### config.mk
export PLATFORM = ihp-sg13g2
export DESIGN_NAME = dbus_clint_flat
export DESIGN_NICKNAME = d
export VERILOG_FILES = /design/src/rtl/dbus_clint_if.sv /design/src/rtl/dbus_clint.sv /design/src/flat_wrapper.sv
export SDC_FILE = /design/constraint.sdc
export NUM_CORES = 1
export LEC_CHECK = 0
export BUFFER_PORTS_ARGS = -buffer_cell sg13g2_buf_2
export CAP_MARGIN = 20
export CORE_ASPECT_RATIO = 1.25
export CORE_UTILIZATION = 50
export CTS_BUF_LIST = sg13g2_buf_16
export DETAILED_ROUTE_END_ITERATION = 10
export PLACE_DENSITY = 0.69
export SLEW_MARGIN = 10
export SYNTH_ARGS = -nofsm -noshare
export SYNTH_HDL_FRONTEND = slang
export SYNTH_SLANG_ARGS = --single-unit
### constraint.sdc
create_clock -name clk_i -period 3.6 [get_ports clk_i]
set_clock_uncertainty 0.1 [all_clocks]
set_input_delay 0 -clock clk_i [delete_from_list [all_inputs] [get_ports clk_i]]
set_output_delay 0 -clock clk_i [all_outputs]
set_load 0.01 [all_outputs]
### src/rtl/dbus_clint_if.sv
// dbus_clint_if
//   Data-bus link between the core's dbus manager and a single-cycle subordinate.
//   Requests are one-cycle pulses with no ready; read data returns one cycle later
//   and is zero whenever the subordinate is not answering, so several subordinates
//   can be ORed together.
//   Signals:
//     addr    byte address from manager
//     arvalid read request
//     wvalid  write request
//     wdata   lane-aligned write data
//     wstrb   byte enables
//     rdata   read data (subordinate -> manager)
interface dbus_clint_if #(
  parameter int XLEN = 32
);
  logic [XLEN-1:0] addr;
  logic            arvalid;
  logic            wvalid;
  logic [XLEN-1:0] wdata;
  logic [3:0]      wstrb;
  logic [XLEN-1:0] rdata;

  modport master (
    output addr, arvalid, wvalid, wdata, wstrb,
    input  rdata
  );

  modport slave (
    input  addr, arvalid, wvalid, wdata, wstrb,
    output rdata
  );
endinterface

### src/rtl/dbus_clint.sv
// dbus_clint
//   Core-local interruptor on the data bus: msip, 64-bit mtimecmp and a
//   free-running 64-bit mtime. Drives the machine timer and software interrupt
//   lines. Fixed one-cycle read latency, no stall, rdata is zero when idle.
//   Ports:
//     clk_i    clock
//     rst_i    asynchronous active-high reset
//     dbus_if  dbus subordinate port (addr, arvalid, wvalid, wdata, wstrb, rdata)
//     mtip_o   machine timer interrupt pending (registered mtime >= mtimecmp)
//     msip_o   machine software interrupt pending
//   Optional feature:
//     REI_CLINT_PRESCALE_EN  when defined, mtime advances once every TickDiv
//                            cycles through a 16-bit prescaler.
module dbus_clint #(
  parameter logic [31:0] BaseAddr = 32'h0200_0000,
  parameter int unsigned TickDiv  = 1
) (
  input  logic         clk_i,
  input  logic         rst_i,
  dbus_clint_if.slave  dbus_if,
  output logic         mtip_o,
  output logic         msip_o
);

  // Word offsets (byte offset >> 2)
  localparam logic [13:0] OffMsip  = 14'h0000;
  localparam logic [13:0] OffCmpLo = 14'h1000;
  localparam logic [13:0] OffCmpHi = 14'h1001;
  localparam logic [13:0] OffTimLo = 14'h2FFE;
  localparam logic [13:0] OffTimHi = 14'h2FFF;

  logic [63:0] mtime_q, mtime_d, mtime_inc;
  logic [63:0] mtimecmp_q, mtimecmp_d;
  logic        msip_q, msip_d;
  logic [31:0] rdata_q, rdata_d;
  logic        mtip_q, mtip_d;
  logic        tick;
  logic        sel, wr, rd;
  logic [13:0] woff;

  function automatic logic [31:0] merge_bytes(input logic [31:0] old_v,
                                              input logic [31:0] new_v,
                                              input logic [3:0]  strb);
    logic [31:0] r;
    r = old_v;
    for (int b = 0; b < 4; b++) begin
      if (strb[b]) r[8*b +: 8] = new_v[8*b +: 8];
    end
    return r;
  endfunction

  assign sel  = (dbus_if.addr[31:16] == BaseAddr[31:16]);
  assign woff = dbus_if.addr[15:2];
  assign wr   = dbus_if.wvalid && sel;
  assign rd   = dbus_if.arvalid && sel;

`ifdef REI_CLINT_PRESCALE_EN
  localparam logic [15:0] PrescLast = 16'(TickDiv - 1);
  logic [15:0] presc_q, presc_d;
  logic        tim_wr;

  assign tick   = (presc_q == PrescLast);
  assign tim_wr = wr && ((woff == OffTimLo) || (woff == OffTimHi));

  always_comb begin
    presc_d = tick ? 16'd0 : presc_q + 16'd1;
    if (tim_wr) presc_d = 16'd0;
  end

  always_ff @(posedge clk_i or posedge rst_i) begin
    if (rst_i) presc_q <= 16'd0;
    else       presc_q <= presc_d;
  end
`else
  assign tick = 1'b1;
`endif

  assign mtime_inc = mtime_q + {63'd0, tick};

  always_comb begin
    mtime_d    = mtime_inc;
    mtimecmp_d = mtimecmp_q;
    msip_d     = msip_q;
    if (wr) begin
      case (woff)
        OffMsip:  if (dbus_if.wstrb[0]) msip_d = dbus_if.wdata[0];
        OffCmpLo: mtimecmp_d[31:0]  = merge_bytes(mtimecmp_q[31:0],  dbus_if.wdata, dbus_if.wstrb);
        OffCmpHi: mtimecmp_d[63:32] = merge_bytes(mtimecmp_q[63:32], dbus_if.wdata, dbus_if.wstrb);
        OffTimLo: begin
          mtime_d[31:0]  = merge_bytes(mtime_inc[31:0], dbus_if.wdata, dbus_if.wstrb);
          // carry out of the low half is dropped on the write cycle
          mtime_d[63:32] = mtime_q[63:32];
        end
        OffTimHi: mtime_d[63:32] = merge_bytes(mtime_inc[63:32], dbus_if.wdata, dbus_if.wstrb);
        default: ;
      endcase
    end
  end

  // Read samples pre-write state, so a same-cycle write to the word returns old data.
  always_comb begin
    rdata_d = 32'd0;
    if (rd) begin
      case (woff)
        OffMsip:  rdata_d = {31'd0, msip_q};
        OffCmpLo: rdata_d = mtimecmp_q[31:0];
        OffCmpHi: rdata_d = mtimecmp_q[63:32];
        OffTimLo: rdata_d = mtime_q[31:0];
        OffTimHi: rdata_d = mtime_q[63:32];
        default:  rdata_d = 32'd0;
      endcase
    end
  end

  assign mtip_d = (mtime_d >= mtimecmp_d);

  always_ff @(posedge clk_i or posedge rst_i) begin
    if (rst_i) begin
      mtime_q    <= 64'd0;
      mtimecmp_q <= 64'hFFFF_FFFF_FFFF_FFFF;
      msip_q     <= 1'b0;
      rdata_q    <= 32'd0;
      mtip_q     <= 1'b0;
    end else begin
      mtime_q    <= mtime_d;
      mtimecmp_q <= mtimecmp_d;
      msip_q     <= msip_d;
      rdata_q    <= rdata_d;
      mtip_q     <= mtip_d;
    end
  end

  assign dbus_if.rdata = rdata_q;
  assign mtip_o        = mtip_q;
  assign msip_o        = msip_q;

endmodule

### src/flat_wrapper.sv
// flat-port wrapper written by rule: the top's interface ports become plain ports
module dbus_clint_flat 
#(
  parameter logic [31:0] BaseAddr = 32'h0200_0000,
  parameter int unsigned TickDiv  = 1
)
  (clk_i, rst_i, mtip_o, msip_o, dbus_if_addr, dbus_if_arvalid, dbus_if_wvalid, dbus_if_wdata, dbus_if_wstrb, dbus_if_rdata);
  dbus_clint_if #(.XLEN(32)) dbus_if_i ();
  input  logic clk_i;
  input  logic rst_i;
  output logic mtip_o;
  output logic msip_o;
  input wire logic [$bits(dbus_if_i.addr)-1:0] dbus_if_addr;
  input wire logic [$bits(dbus_if_i.arvalid)-1:0] dbus_if_arvalid;
  input wire logic [$bits(dbus_if_i.wvalid)-1:0] dbus_if_wvalid;
  input wire logic [$bits(dbus_if_i.wdata)-1:0] dbus_if_wdata;
  input wire logic [$bits(dbus_if_i.wstrb)-1:0] dbus_if_wstrb;
  output wire logic [$bits(dbus_if_i.rdata)-1:0] dbus_if_rdata;
  assign dbus_if_i.addr = dbus_if_addr;
  assign dbus_if_i.arvalid = dbus_if_arvalid;
  assign dbus_if_i.wvalid = dbus_if_wvalid;
  assign dbus_if_i.wdata = dbus_if_wdata;
  assign dbus_if_i.wstrb = dbus_if_wstrb;
  assign dbus_if_rdata = dbus_if_i.rdata;
  dbus_clint #(.BaseAddr(BaseAddr), .TickDiv(TickDiv)) u_core (.clk_i(clk_i), .rst_i(rst_i), .dbus_if(dbus_if_i), .mtip_o(mtip_o), .msip_o(msip_o));
endmodule
* Word level (Yosys, flattened, before mapping)
Index checks and enable logic that the tools add are counted.
** Storage, ports and cells
- Register bits after elaboration :: 162
- Latch bits :: 0
- Memory bits (writable) :: 0
- ROM bits :: 0
- Input bits :: 72
- Logic and storage cells :: 40
- Memories :: 0
** Cells by class
- $add $sub $neg :: 1
- Multipliers :: 0
- Div/mod/pow operators :: 0
- Order comparisons :: 1
- Eq/ne operators :: 5
- Shift-type cells :: 0
- Muxes and demuxes :: 24
- Bitwise logic cells :: 0
- Reductions and logical operators :: 4
** Operators by type and width (number)
- 32-bit case mux with 5 select lines :: 1
- 32-bit 2-to-1 mux :: 4
- 64-bit 2-to-1 mux :: 2
- 8-bit 2-to-1 mux :: 16
- 64-bit by 1-bit adder with 64-bit output (second input constant) :: 1
- 64-bit >= comparator :: 1
- 32-bit case mux with 2 select lines :: 1
- 14-bit by 13-bit == test with 1-bit output (second input constant) :: 2
- 14-bit == test (second input constant) :: 2
- 16-bit by 10-bit == test with 1-bit output (second input constant) :: 1
- 14-bit zero test :: 1
- 3-bit AND reduction :: 1
- 1-bit logical AND :: 2

* Logic depth before layout (Yosys ltp)
Gate-level depths: netlist of run 1.
- Depth in word-level cells :: 5
- Depth in mapped cells :: 17

* Least setup slack after synthesis of run 1
No wires, ideal clock.
- Kind :: register to register
- From :: register u_core.mtime_q[2]
- To :: register u_core.mtip_q, in the netlist u_core.mtip_o
- Setup time :: 0.133 ns
- Arrival time :: 2.105 ns
- Required time :: 3.367 ns
- Slack :: 1.261 ns
- Stages on the path, launching flop included :: 17
- Path buffers :: 4
- Cell sequence :: dfrbpq_1 buf_4 nand4_1 buf_2 or2_1 buf_1 nor4_2 buf_4 and4_1 xnor2_1 a21oi_2 a21oi_1 nor4_1 nor4_1 or4_1 a221oi_1 a221oi_1
** Between the ends
- Cells in the longest elaborated chain, start to end :: 5
** RTL lines
- start, declared :: RTL line dbus_clint.sv:32 : logic [63:0] mtime_q, mtime_d, mtime_inc;
- start signal, assigned :: RTL line dbus_clint.sv:125 : mtime_q <= mtime_d;
- 64-bit by 1-bit adder with 64-bit output * :: RTL line dbus_clint.sv:78 : assign mtime_inc = mtime_q + {63'd0, tick};
- 8-bit 2-to-1 mux :: RTL line dbus_clint.sv:47 : if (strb[b]) r[8*b +: 8] = new_v[8*b +: 8];
- 32-bit case mux with 2 select lines / 32-bit 2-to-1 mux (equally long branches) :: RTL line dbus_clint.sv:85 : case (woff)
- 64-bit 2-to-1 mux * :: RTL line dbus_clint.sv:84 : if (wr) begin
- 64-bit >= comparator * :: RTL line dbus_clint.sv:115 : assign mtip_d = (mtime_d >= mtimecmp_d);
- named net u_core.mtip_d :: RTL line dbus_clint.sv:36 : logic mtip_q, mtip_d;
- end signal, assigned :: RTL line dbus_clint.sv:129 : mtip_q <= mtip_d;
- end, declared :: RTL line dbus_clint.sv:36
Mark *: on every way through the listed nets, which the timed path passes. The rest lies on a longest branch.
A chain may end at the register's enable or synchronous reset.

* Worst setup path in the final report of run 1
Same ends and word-level chain as after synthesis.

==> results of run 1 <==
-- per-layer routing --
layer   up-vias  GRT usage  part of all wire
Metal4       29     0.0172              0.11
Metal2     6247      0.332              0.47
Metal3      881      0.196              0.42
Metal1     6236          -                 -
Metal5        -          0            0.0032
-- placed cells by master, fill, tap and decap left out, types with 61 or more instances in the layout --
| cell type | count |
|---|---|
| o21ai_1 | 162 |
| dfrbpq_1 | 162 |
| buf_1 | 144 |
| nor2_1 | 135 |
| nand2_1 | 129 |
| a21oi_1 | 126 |
| buf_2 | 112 |
| inv_1 | 97 |
| nand3_1 | 72 |
| nor3_1 | 62 |
| nand4_1 | 61 |
-- per-stage QoR --
step                instances  instance area (sq um)  setup WS (ps)  hold slack [ps]  power [mW]
floorplan                1614                  22000            536            -18.3        2.50
global placement         1712                  22700            551             52.2        2.55
detailed placement       1712                  22700            502             52.9        2.55
CTS                      1801                  25600            390             1.24        5.29
global route             1801                  25600           88.4             10.1        5.39
finish                   1801                  25600            361             31.6        5.28
-- what timing repair did --
| item | in CTS | in global routing |
|---|---|---|
| hold buffers | 38 | 0 |
| hold endpoints to repair | 123 | 0 |
| gates resized for setup | 0 | 0 |
-- final cells by class --
cell class | count | area share
Sequential cell | 162 | 0.311
Timing Repair Buffer | 294 | 0.105
Multi-Input combinational cell | 1199 | 0.477
Clock inverter | 2 | 0.000426
Inverter | 95 | 0.0202
Clock buffer | 49 | 0.0870
-- where the power goes --
group | internal [mW] | switching, mW
Clock | 1.97 | 0.750
Sequential | 2.39 | 0.00130
Combinational | 0.0700 | 0.101
-- state kept, by name (all words and copies together) (netlist names) --
register and flops:
u_core.mtimecmp_q 64, u_core.mtip_o 1, u_core.msip_o 1, u_core.dbus_if.rdata 32
u_core.mtime_q 64
-- cells by family after synthesis --
kind of cell,after synthesis
AND/OR/NAND/NOR,693
multiplexers,49
XOR/XNOR,54
buffers and inverters,253
flip-flops,162
AO/OA/AOI/OAI,403
-- critical path: cells and delay by family, from the launching register on --
kind            cells  cell delay (ps)
flops               1              280
compound gates      4              510
simple gates        8             1610
buf+inv             3              560
-- worst max path at each step --
stage                              endpoint  slack [ps]  cells after the start
detailed placement            u_core.mtip_o         500                     15
CTS                           u_core.mtip_o         390                     13
global route                  u_core.mtip_o          90                     13
floorplan           u_core.dbus_if.rdata[0]         540                      1
global placement              u_core.mtip_o         550                     13
finish                        u_core.mtip_o         360                     15
==> out/metrics.csv, run 1 <==
stage;metric;value;unit
status;status;complete, but fails checks;
status;failing checks;fanout limit;
sta;f_max;0.309;GHz
die;Initial Utilization;0.510;
min_path;HP Class;in -> reg;
yosys;mux contribution to synthesized area;0.0405;
yosys;Compound-Gate Fraction of Synth Area;0.185;
min_path;worst hold path depth;5;
min_path;Hold Startpoint;dbus_if_addr[8];
yosys;cell area after synthesis;0.0220;sq mm
yosys;synth cell count leaders;dfrbpq_1, o21ai_1, nor2_1;
sta;min Tclk post-route;3240;ps
drt;drt first-iter violations;1394;
yosys;Synth cell types;35;
setup_path;CP Launch Point;u_core.mtime_q[2];
cts;postcts setup bufs;0;
setup_path;Crit. End Element;flop;
setup_path;slowest stage cell, crit path;nand4_1;
setup_path;Worst EP required;3620;ps
sta;final period utilization;0.900;
grt;number of global-route vias before repair;12461;
die;core footprint;0.0431;sq mm
drt;vias per cell;7.44;
die;Die Area;0.0599;sq mm
drt;via count;13393;
cells_and_area;Final #Nets;1873;
cts;Clock Sinks;162;
cells_and_area;share of cells above drive strength 1;0.0994;
placed_design;DP Wirelength;47800;um
cells_and_area;multi-input logic area;0.0122;sq mm
yosys;Ys Warns;1;
yosys;sequential cell area fraction in the yosys report;0.362;
sta;slew margin rel.;0.799;
sta;final setup fails;0;
drt;ANT nets after route;0;
drt;DRT Metal2 WL;28400;um
power_and_ir_drop;P_leak;1250;nW
sta;Least-Margin Pin Slew;503;ps
cts;later-pin clock latency in the skew report;310;ps
yosys;Syn Nets;1686;
min_path;hold path endpoint;u_core.msip_o;
cells_and_area;antenna diode count;0;
setup_path;crit path kind;reg -> reg;
setup_path;worst reg-to-reg setup slack;360;ps
setup_path;crit-path max FO;8;
grt;antenna violations before repair;0;
drt;Metal3 wire len;25300;um
cts;Num CTS Buffers;49;
drt;drc violations;0;
cells_and_area;fill count;2313;
die;tapcell count;0;
grt;Total GRT Usage;0.133;
yosys;Synth Instances;1614;
drt;Post-Route WL;60800;um
yosys;top_reg_cell synth;dfrbpq_1;
sta;RSZ-0062 raised after global routing;false;
setup_path;CP Launch Type;flop;
sta;Max Transition Viols Final;0;
grt;first-pass GRT wire length;90900;um
sta;max-fanout violation count;1;
drt;WL Metal4;6880;um
setup_path;crit path cell chain;nand4_1 > buf_1 > or2_1 > nor4_2 > buf_1 > buf_1 > a21oi_1 > nor3_1 > nor3_1 > a21oi_1 > and3_1 > nand4_1 > nor3_1 > a221oi_1 > a221oi_1;
yosys;Synth top area share;0.362;
yosys;Synth area leader;dfrbpq_1;
cts;Reg clk slew, reported paths;20;ps
yosys;flop and latch count out of synthesis;162;
die;Ports;106;
setup_path;Worst Path Arrival;3260;ps
setup_path;FF-to-FF Start;u_core.mtime_q[2];
placed_design;IO Port Bufs;103;
cells_and_area;Reg area;0.00794;sq mm
yosys;xor/xnor share of the synthesized area;0.0357;
drt;mean routed wirelength per cell;33.7;um
setup_path;Worst R2R Path Depth;15;
power_and_ir_drop;PD cells;207;mW/mm^2
die;Die Y;269;um
sta;Setup TNS Final;0;ps
yosys;top cells by area, synth;dfrbpq_1, o21ai_1, a21oi_1;
grt;maximum number of pins on one net before global-route repair;17;
setup_path;RR Endpoint;u_core.mtip_o;
job;Max Cap Viol;0;
drt;first-pass detailed-route iteration total;5;
sta;Hold Vio Cnt, Final;0;
die;Die Wd;222;um
grt;total grt overflow;0;
die;Rows;61;
setup_path;crit-path max cell delay;330;ps
cells_and_area;Layout area overhead;16.4;%
cts;TritonCTS clock tree;built;
yosys;largest family of logic cells by synthesized area;simple AND/OR/NAND/NOR gates;
placed_design;routability cong.;0.549;
yosys;simple-gate share of the synthesized area;0.294;
cts;Root Driver;buf_16;
power_and_ir_drop;worst vdd ir;3.44;mV
cts;clk buf depth;3;
cts;H-Tree Depth;5;
yosys;Mapped Avg Cell Area;13.6;sq um
cells_and_area;end-of-flow core utilization;0.594;
(Power assumes the default switching activity.)
==> inputs of run 2 (changes only) <==
--- a/config.mk
+++ b/config.mk
@@ -11,7 +11,9 @@
 export CORE_UTILIZATION = 50
 export CTS_BUF_LIST = sg13g2_buf_16
 export DETAILED_ROUTE_END_ITERATION = 10
+export GPL_TIMING_DRIVEN = 1
 export PLACE_DENSITY = 0.69
+export RECOVER_POWER = 50
 export SLEW_MARGIN = 10
 export SYNTH_ARGS = -nofsm -noshare
 export SYNTH_HDL_FRONTEND = slang
==> constraint.sdc (replaced) <==
create_clock -name clk_i -period 3.4 [get_ports clk_i]
set_clock_uncertainty 0.1 [all_clocks]
set_input_delay 0 -clock clk_i [delete_from_list [all_inputs] [get_ports clk_i]]
set_output_delay 0 -clock clk_i [all_outputs]
set_load 0.01 [all_outputs]
==> run 2 against run 1 <==
  * The flow still finishes with violations (fanout limit)
  * Setup slack lost 150 ps
  * Combinational power is 6% higher
  * Total power up 5.9%
  * Clock power grew 6%
==> out/metrics.csv, run 2 (same netlist as run 1, synthesis figures left out) <==
stage;metric;value;unit;change
placed_design;Place WS;383;ps;was 502 ps
sta;Setup TNS Final;0;ps;unchanged
cells_and_area;most frequent cells in the layout;buf_1, o21ai_1, dfrbpq_1, nor2_1, nand2_1;;was o21ai_1, dfrbpq_1, buf_1, nor2_1, nand2_1
cells_and_area;end-of-flow core utilization;0.595;;was 0.594
power_and_ir_drop;Clk pwr share;0.515;;about the same
drt;mean routed wirelength per cell;33.7;um;about the same
sta;final period utilization;0.937;;was 0.900
min_path;Hold Startpoint;dbus_if_wstrb[3];;was dbus_if_addr[8]
min_path;HP Class;in -> reg;;unchanged
grt;number of global-route vias before repair;12531;;was 12,461
setup_path;Crit. End Element;flop;;unchanged
cells_and_area;share of cells above drive strength 1;0.0804;;was 0.0994
cts;Reg clk slew, reported paths;20;ps;about the same
min_path;worst hold path depth;4;;was 5
sta;min Tclk post-route;3180;ps;was 3240 ps
placed_design;placed cell area;0.0228;sq mm;was 0.0227 sq mm
cells_and_area;fill count;2355;;was 2,313
die;Die Area;0.0599;sq mm;unchanged
die;Die Wd;222;um;unchanged
setup_path;RR Endpoint;u_core.mtip_o;;unchanged
cts;Root Driver;buf_16;;unchanged
power_and_ir_drop;Comb pwr share;0.033;;was 0.032
cts;Num CTS Buffers;49;;unchanged
die;Rows;61;;unchanged
sta;f_max;0.314;GHz;was 0.309 GHz
cts;Clock Sinks;162;;unchanged
grt;maximum number of pins on one net before global-route repair;17;;unchanged
cts;clk buf depth;3;;unchanged
cells_and_area;final instance area;0.0256;sq mm;about the same
drt;vias per cell;7.36;;was 7.44
setup_path;Worst R2R Path Depth;13;;was 15
power_and_ir_drop;Reg power frac;0.452;;about the same
cts;Hold Buf Count CTS;38;;unchanged
power_and_ir_drop;sw power;905;uW;was 852 uW
cells_and_area;Layout area overhead;16.7;%;was 16.4%
setup_path;Worst EP required;3420;ps;was 3620 ps
cts;cts repair resizes;0;;unchanged
grt;first-pass GRT wire length;91300;um;was 90,900 um
sta;Hold Vio Cnt, Final;0;;unchanged
placed_design;DP Wirelength;48600;um;was 47,800 um
status;failing checks;fanout limit;;unchanged
power_and_ir_drop;worst vdd ir;7.69;mV;was 3.44 mV
setup_path;FF-to-FF Start;u_core.mtime_q[11];;was u_core.mtime_q[2]
sta;WHS;82.5;ps;was 31.6 ps
power_and_ir_drop;Pint;4.69;mW;was 4.43 mW
status;status;complete, but fails checks;;unchanged
placed_design;cell count after placement;1728;;was 1,712
sta;Setup WS post-layout;215;ps;was 361 ps
cts;H-Tree Depth;5;;unchanged
die;Die Y;269;um;unchanged
die;Initial Utilization;0.510;;unchanged
grt;Total GRT Usage;0.133;;about the same
power_and_ir_drop;P_leak;1240;nW;was 1250 nW
die;Ports;106;;unchanged
min_path;hold path endpoint;u_core.mtimecmp_q[29];;was u_core.msip_o
sta;max-fanout violation count;1;;unchanged
die;tapcell count;0;;unchanged
placed_design;IO Port Bufs;103;;unchanged
drt;drt first-iter violations;1383;;was 1,394
drt;Post-Route WL;61300;um;was 60,800 um
drt;first-pass detailed-route iteration total;5;;unchanged
sta;RSZ-0062 raised after global routing;false;;unchanged
job;Max Cap Viol;0;;unchanged
power_and_ir_drop;Switching Fraction;0.162;;was 0.161
sta;Max Transition Viols Final;0;;unchanged
setup_path;crit-path max FO;7;;was 8
cts;later-pin clock latency in the skew report;300;ps;was 310 ps
setup_path;worst reg-to-reg setup slack;220;ps;was 360 ps
placed_design;routability cong.;0.577;;was 0.549
drt;ANT nets after route;0;;unchanged
cells_and_area;Final Non-Filler Cells;1817;;was 1,801
grt;total grt overflow;0;;unchanged
die;core footprint;0.0431;sq mm;unchanged
cts;postcts setup bufs;0;;unchanged
cells_and_area;commonest non-fill, non-tap cell in the layout;buf_1;;
drt;via count;13381;;was 13,393
power_and_ir_drop;PD cells;218;mW/mm^2;was 207 mW/mm^2
setup_path;Worst Path Arrival;3210;ps;was 3260 ps
power_and_ir_drop;total power;5.60;mW;was 5.28 mW
drt;drc violations;0;;unchanged
cts;TritonCTS clock tree;built;;unchanged
setup_path;CP Launch Type;flop;;unchanged
sta;Least-Margin Pin Slew;554;ps;was 503 ps
cells_and_area;Final #Nets;1889;;was 1,873
setup_path;crit path kind;reg -> reg;;unchanged
cells_and_area;antenna diode count;0;;unchanged
grt;antenna violations before repair;0;;unchanged
sta;slew margin rel.;0.779;;was 0.799
sta;final setup fails;0;;unchanged
==> run 2: changes by cell type in the layout (fill, tap and decap cells not counted) <==
cell / before / now
buf_2: 112 / 79
buf_1: 144 / 193
==> run 2: worst max-delay path by stage <==
stage | startpoint | to | slack, ps | cells past startpoint
2_1_floorplan | rst_i | u_core.dbus_if.rdata[0] | 340 | 1
3_3_place_gp | u_core.mtime_q[11] | u_core.mtip_o | 400 | 13
3_5_place_dp | u_core.mtime_q[11] | u_core.mtip_o | 380 | 13
4_1_cts | u_core.mtime_q[11] | u_core.mtip_o | 340 | 13
5_1_grt | u_core.mtime_q[11] | u_core.mtip_o | 110 | 13
6_report | u_core.mtime_q[11] | u_core.mtip_o | 220 | 13
==> run 2: cell type report <==
class / instances / area [sq um] / share of cell area
clock inverter: 2 / 10.9 / 0.000425
inverter: 95 / 517 / 0.0202
multi-input combinational: 1199 / 12200 / 0.476
sequential: 162 / 7940 / 0.310
clock buffer: 49 / 2220 / 0.0868
timing repair buffer: 310 / 2740 / 0.107
==> run 2: power groups by stage <==
stage,Clock (mW),Combinational (mW),Sequential [mW]
2_1_floorplan,0,0.0799,2.56
3_3_place_gp,0,0.151,2.55
3_5_place_dp,0,0.153,2.55
4_1_cts,2.88,0.180,2.53
5_1_grt,2.97,0.196,2.53
6_report,2.88,0.182,2.53
==> run 2: layer usage <==
layer | track usage | vias to the layer above | routed length, um
Metal5 | 0.000826 | - | 213
Metal4 | 0.0187 | 21 | 6620
Metal3 | 0.200 | 872 | 25700
Metal2 | 0.325 | 6229 | 28800
Metal1 | - | 6259 | -
==> run 2: worst max-delay path, stage by stage, from the launching register on <==
cell,delay [ps]
dfrbpq_1,250
nand4_1,350
or3_1,340
nor4_2,400
buf_1,220
a21oi_1,90
nor3_1,200
nor3_1,110
a21oi_1,80
and3_1,130
nand4_1,230
nor4_1,210
o21ai_1,110
a221oi_1,180
==> inputs of run 3 (changes only) <==
--- a/config.mk
+++ b/config.mk
@@ -7,12 +7,12 @@
 export LEC_CHECK = 0
 export BUFFER_PORTS_ARGS = -buffer_cell sg13g2_buf_2
 export CAP_MARGIN = 20
-export CORE_ASPECT_RATIO = 1.25
+export CORE_ASPECT_RATIO = 1.4
 export CORE_UTILIZATION = 50
 export CTS_BUF_LIST = sg13g2_buf_16
 export DETAILED_ROUTE_END_ITERATION = 10
 export GPL_TIMING_DRIVEN = 1
-export PLACE_DENSITY = 0.69
+export PLACE_DENSITY = 0.72
 export RECOVER_POWER = 50
 export SLEW_MARGIN = 10
 export SYNTH_ARGS = -nofsm -noshare
==> constraint.sdc (replaced) <==
create_clock -name clk_i -period 2.64 [get_ports clk_i]
set_clock_uncertainty 0.1 [all_clocks]
set_input_delay 0 -clock clk_i [delete_from_list [all_inputs] [get_ports clk_i]]
set_output_delay 0 -clock clk_i [all_outputs]
set_load 0.01 [all_outputs]
==> run 3 against run 2 <==
  * Die area up 0.20%
  * Via count rose by 9.1%
  * Utilization increased by 5.2 points
  * Largest power group unchanged
  * The run ends with fanout limit, setup timing unresolved
  * Register-to-register slack worse by 330 ps
  * Clock-buffer cell count did not move
==> out/metrics.csv, run 3 (same netlist as run 1, synthesis figures left out) <==
stage;metric;value;unit;change
status;status;complete, but fails checks;;unchanged
status;failing checks;fanout limit, setup timing;;was fanout limit
cells_and_area;multi-input logic area;0.0123;sq mm;was 0.0122 sq mm
setup_path;crit-path max FO;4;;was 7
min_path;worst hold path depth;6;;was 4
cells_and_area;antenna diode count;0;;unchanged
die;core footprint;0.0434;sq mm;was 0.0431 sq mm
drt;drt first-iter violations;1508;;was 1,383
cells_and_area;Final #Nets;2161;;was 1,889
setup_path;RR Endpoint;u_core.mtip_o;;unchanged
cts;TritonCTS clock tree;built;;unchanged
power_and_ir_drop;P_leak;1130;nW;was 1240 nW
cts;clk buf depth;3;;unchanged
drt;first-pass detailed-route iteration total;5;;unchanged
power_and_ir_drop;sw power;1.15;mW;was 905 uW
sta;Hold Vio Cnt, Final;0;;unchanged
cells_and_area;final instance area;0.0281;sq mm;was 0.0256 sq mm
job;Max Cap Viol;0;;unchanged
setup_path;delay-heaviest family, CP;simple AND/OR/NAND/NOR gates;;unchanged
cts;Num CTS Buffers;49;;unchanged
placed_design;IO Port Bufs;103;;unchanged
cts;Root Driver;buf_16;;unchanged
die;Die Y;283;um;was 269 um
setup_path;slowest stage cell, crit path;nand4_1;;was nor4_2
drt;vias per cell;6.99;;was 7.36
sta;final setup fails;1;;was 0
power_and_ir_drop;worst vdd ir;6.45;mV;was 7.69 mV
cts;H-Tree Depth;5;;unchanged
grt;antenna violations before repair;0;;unchanged
sta;Setup WS post-layout;-116;ps;was 215 ps
min_path;HP Class;in -> reg;;unchanged
power_and_ir_drop;Pint;6.04;mW;was 4.69 mW
grt;number of global-route vias before repair;13560;;was 12,531
drt;via count;14605;;was 13,381
setup_path;Worst EP required;2690;ps;was 3420 ps
setup_path;crit-path max cell delay;240;ps;was 400 ps
cells_and_area;fill count;2266;;was 2,355
grt;maximum number of pins on one net before global-route repair;17;;unchanged
sta;Least-Margin Pin Slew;428;ps;was 554 ps
cells_and_area;commonest non-fill, non-tap cell in the layout;buf_1;;unchanged
cells_and_area;most frequent cells in the layout;buf_1, o21ai_1, dfrbpq_1, nor2_1;;was buf_1, o21ai_1, dfrbpq_1, nor2_1, nand2_1
setup_path;crit path kind;reg -> reg;;unchanged
setup_path;FF-to-FF Start;u_core.mtime_q[0];;was u_core.mtime_q[11]
power_and_ir_drop;Switching Fraction;0.160;;was 0.162
placed_design;DP Wirelength;51800;um;was 48,600 um
sta;Max Transition Viols Final;0;;unchanged
grt;total grt overflow;0;;unchanged
die;Initial Utilization;0.506;;was 0.510
min_path;hold path endpoint;u_core.msip_o;;was u_core.mtimecmp_q[29]
min_path;Hold Startpoint;dbus_if_addr[9];;was dbus_if_wstrb[3]
setup_path;Worst Path Arrival;2810;ps;was 3210 ps
sta;RSZ-0062 raised after global routing;true;;was false
drt;mean routed wirelength per cell;31.2;um;was 33.7 um
die;Die Wd;212;um;was 222 um
placed_design;placed cell area;0.0249;sq mm;was 0.0228 sq mm
setup_path;Worst R2R Path Depth;19;;was 13
sta;max-fanout violation count;1;;unchanged
die;Die Area;0.0600;sq mm;was 0.0599 sq mm
die;tapcell count;0;;unchanged
placed_design;routability cong.;0.561;;was 0.577
setup_path;worst reg-to-reg setup slack;-120;ps;was 220 ps
die;Rows;65;;was 61
cells_and_area;Reg area;0.00794;sq mm;unchanged
grt;Total GRT Usage;0.142;;was 0.133
cells_and_area;Layout area overhead;28.0;%;was 16.7%
drt;drc violations;0;;unchanged
power_and_ir_drop;PD cells;256;mW/mm^2;was 218 mW/mm^2
setup_path;Crit. End Element;flop;;unchanged
cts;Reg clk slew, reported paths;20;ps;about the same
sta;min Tclk post-route;2760;ps;was 3180 ps
cells_and_area;share of cells above drive strength 1;0.112;;was 0.0804
power_and_ir_drop;Comb pwr share;0.033;;about the same
setup_path;CP Buf/Inv Count;7;;was 1
power_and_ir_drop;Clk pwr share;0.514;;was 0.515
grt;first-pass GRT wire length;97100;um;was 91,300 um
sta;slew margin rel.;0.829;;was 0.779
die;Ports;106;;unchanged
sta;WHS;80.8;ps;was 82.5 ps
sta;f_max;0.363;GHz;was 0.314 GHz
sta;final period utilization;1.04;;was 0.937
cts;Clock Sinks;162;;unchanged
drt;ANT nets after route;0;;unchanged
drt;Post-Route WL;65200;um;was 61,300 um
setup_path;crit path cell chain;nand4_1 > buf_4 > buf_1 > buf_1 > nor3_2 > buf_1 > xnor2_1 > buf_1 > o21ai_1 > o21ai_1 > nor4_2 > nand4_1 > nor3_2 > buf_2 > o21ai_1 > a221oi_1 > buf_4 > o21ai_1 > a221oi_1;;was nand4_1 > or3_1 > nor4_2 > buf_1 > a21oi_1 > nor3_1 > nor3_1 > a21oi_1 > and3_1 > nand4_1 > nor4_1 > o21ai_1 > a221oi_1
power_and_ir_drop;Reg power frac;0.453;;was 0.452
cts;later-pin clock latency in the skew report;290;ps;was 300 ps
setup_path;CP Launch Type;flop;;unchanged
run 3: changes by cell type in the layout (fill, tap and decap cells not counted), sizes merged:
cell         before  now
buf             321  594
dlygate4sd3      38   37
run 3: cell type report:
class,instances,area share
multi-input combinational,1199,0.439
clock buffer,49,0.0791
timing repair buffer,582,0.181
sequential,162,0.283
clock inverter,2,0.000388
inverter,95,0.0184
run 3: metal layers:
layer,track usage,share of wire,routed length (um),vias up
Metal2,0.366,0.48,31300,6757
Metal1,-,-,-,6815
Metal5,0,0.0020,132,-
Metal4,0.0275,0.13,8240,21
Metal3,0.195,0.39,25600,1012
run 3: timing repair:
item	4_1_cts	5_1_grt
resized for setup	20	7
pin swaps	26	21
hold buffers	37	0
hold endpoints to repair	108	0
setup buffers	20	10
setup endpoints to repair	1	1
run 3: power by group through the flow:
| stage | clock network (mW) | logic [mW] | registers [mW] |
|---|---|---|---|
| detailed placement | 0 | 0.202 | 3.28 |
| floorplan | 0 | 0.103 | 3.29 |
| global placement | 0 | 0.198 | 3.28 |
| finish | 3.69 | 0.240 | 3.26 |
| global route | 3.81 | 0.256 | 3.26 |
| CTS | 3.70 | 0.237 | 3.26 |
run 3: worst reg2reg max path, stage by stage, from the launching register on:
cell and delay, ps:
dfrbpq_1 210, nand4_1 180, buf_4 140, buf_1 90, buf_1 90, nor3_2 140, buf_1 110, xnor2_1 140
buf_1 100, o21ai_1 40, o21ai_1 90, nor4_2 110, nand4_1 240, nor3_2 120, buf_2 110, o21ai_1 100
a221oi_1 170, buf_4 140, o21ai_1 70, a221oi_1 120
run 3: worst max-delay path by stage:
| stage | start | to | slack (ps) | cells after the start |
|---|---|---|---|---|
| after floorplan | u_core.mtime_q[2] | u_core.mtip_o | 300 | 16 |
| after global placement | u_core.mtime_q[6] | u_core.mtip_o | 8 | 16 |
| after detailed placement | u_core.mtime_q[6] | u_core.mtip_o | -120 | 17 |
| after CTS | u_core.mtime_q[3] | u_core.mtip_o | -30 | 16 |
| after global routing | u_core.mtime_q[0] | u_core.mtip_o | -270 | 17 |
| final | u_core.mtime_q[0] | u_core.mtip_o | -120 | 19 |
run 3: stage by stage:
step	util	setup WS [ps]	TNS (ps)	power [mW]	std cells
after floorplan	-	301	0	3.39	1614
after global placement	0.574	8.27	0	3.48	1971
after detailed placement	0.574	-123	-123	3.48	1971
after CTS	0.646	-33.1	-33.1	7.19	2079
after global routing	0.647	-273	-273	7.33	2089
final	0.647	-116	-116	7.19	2089
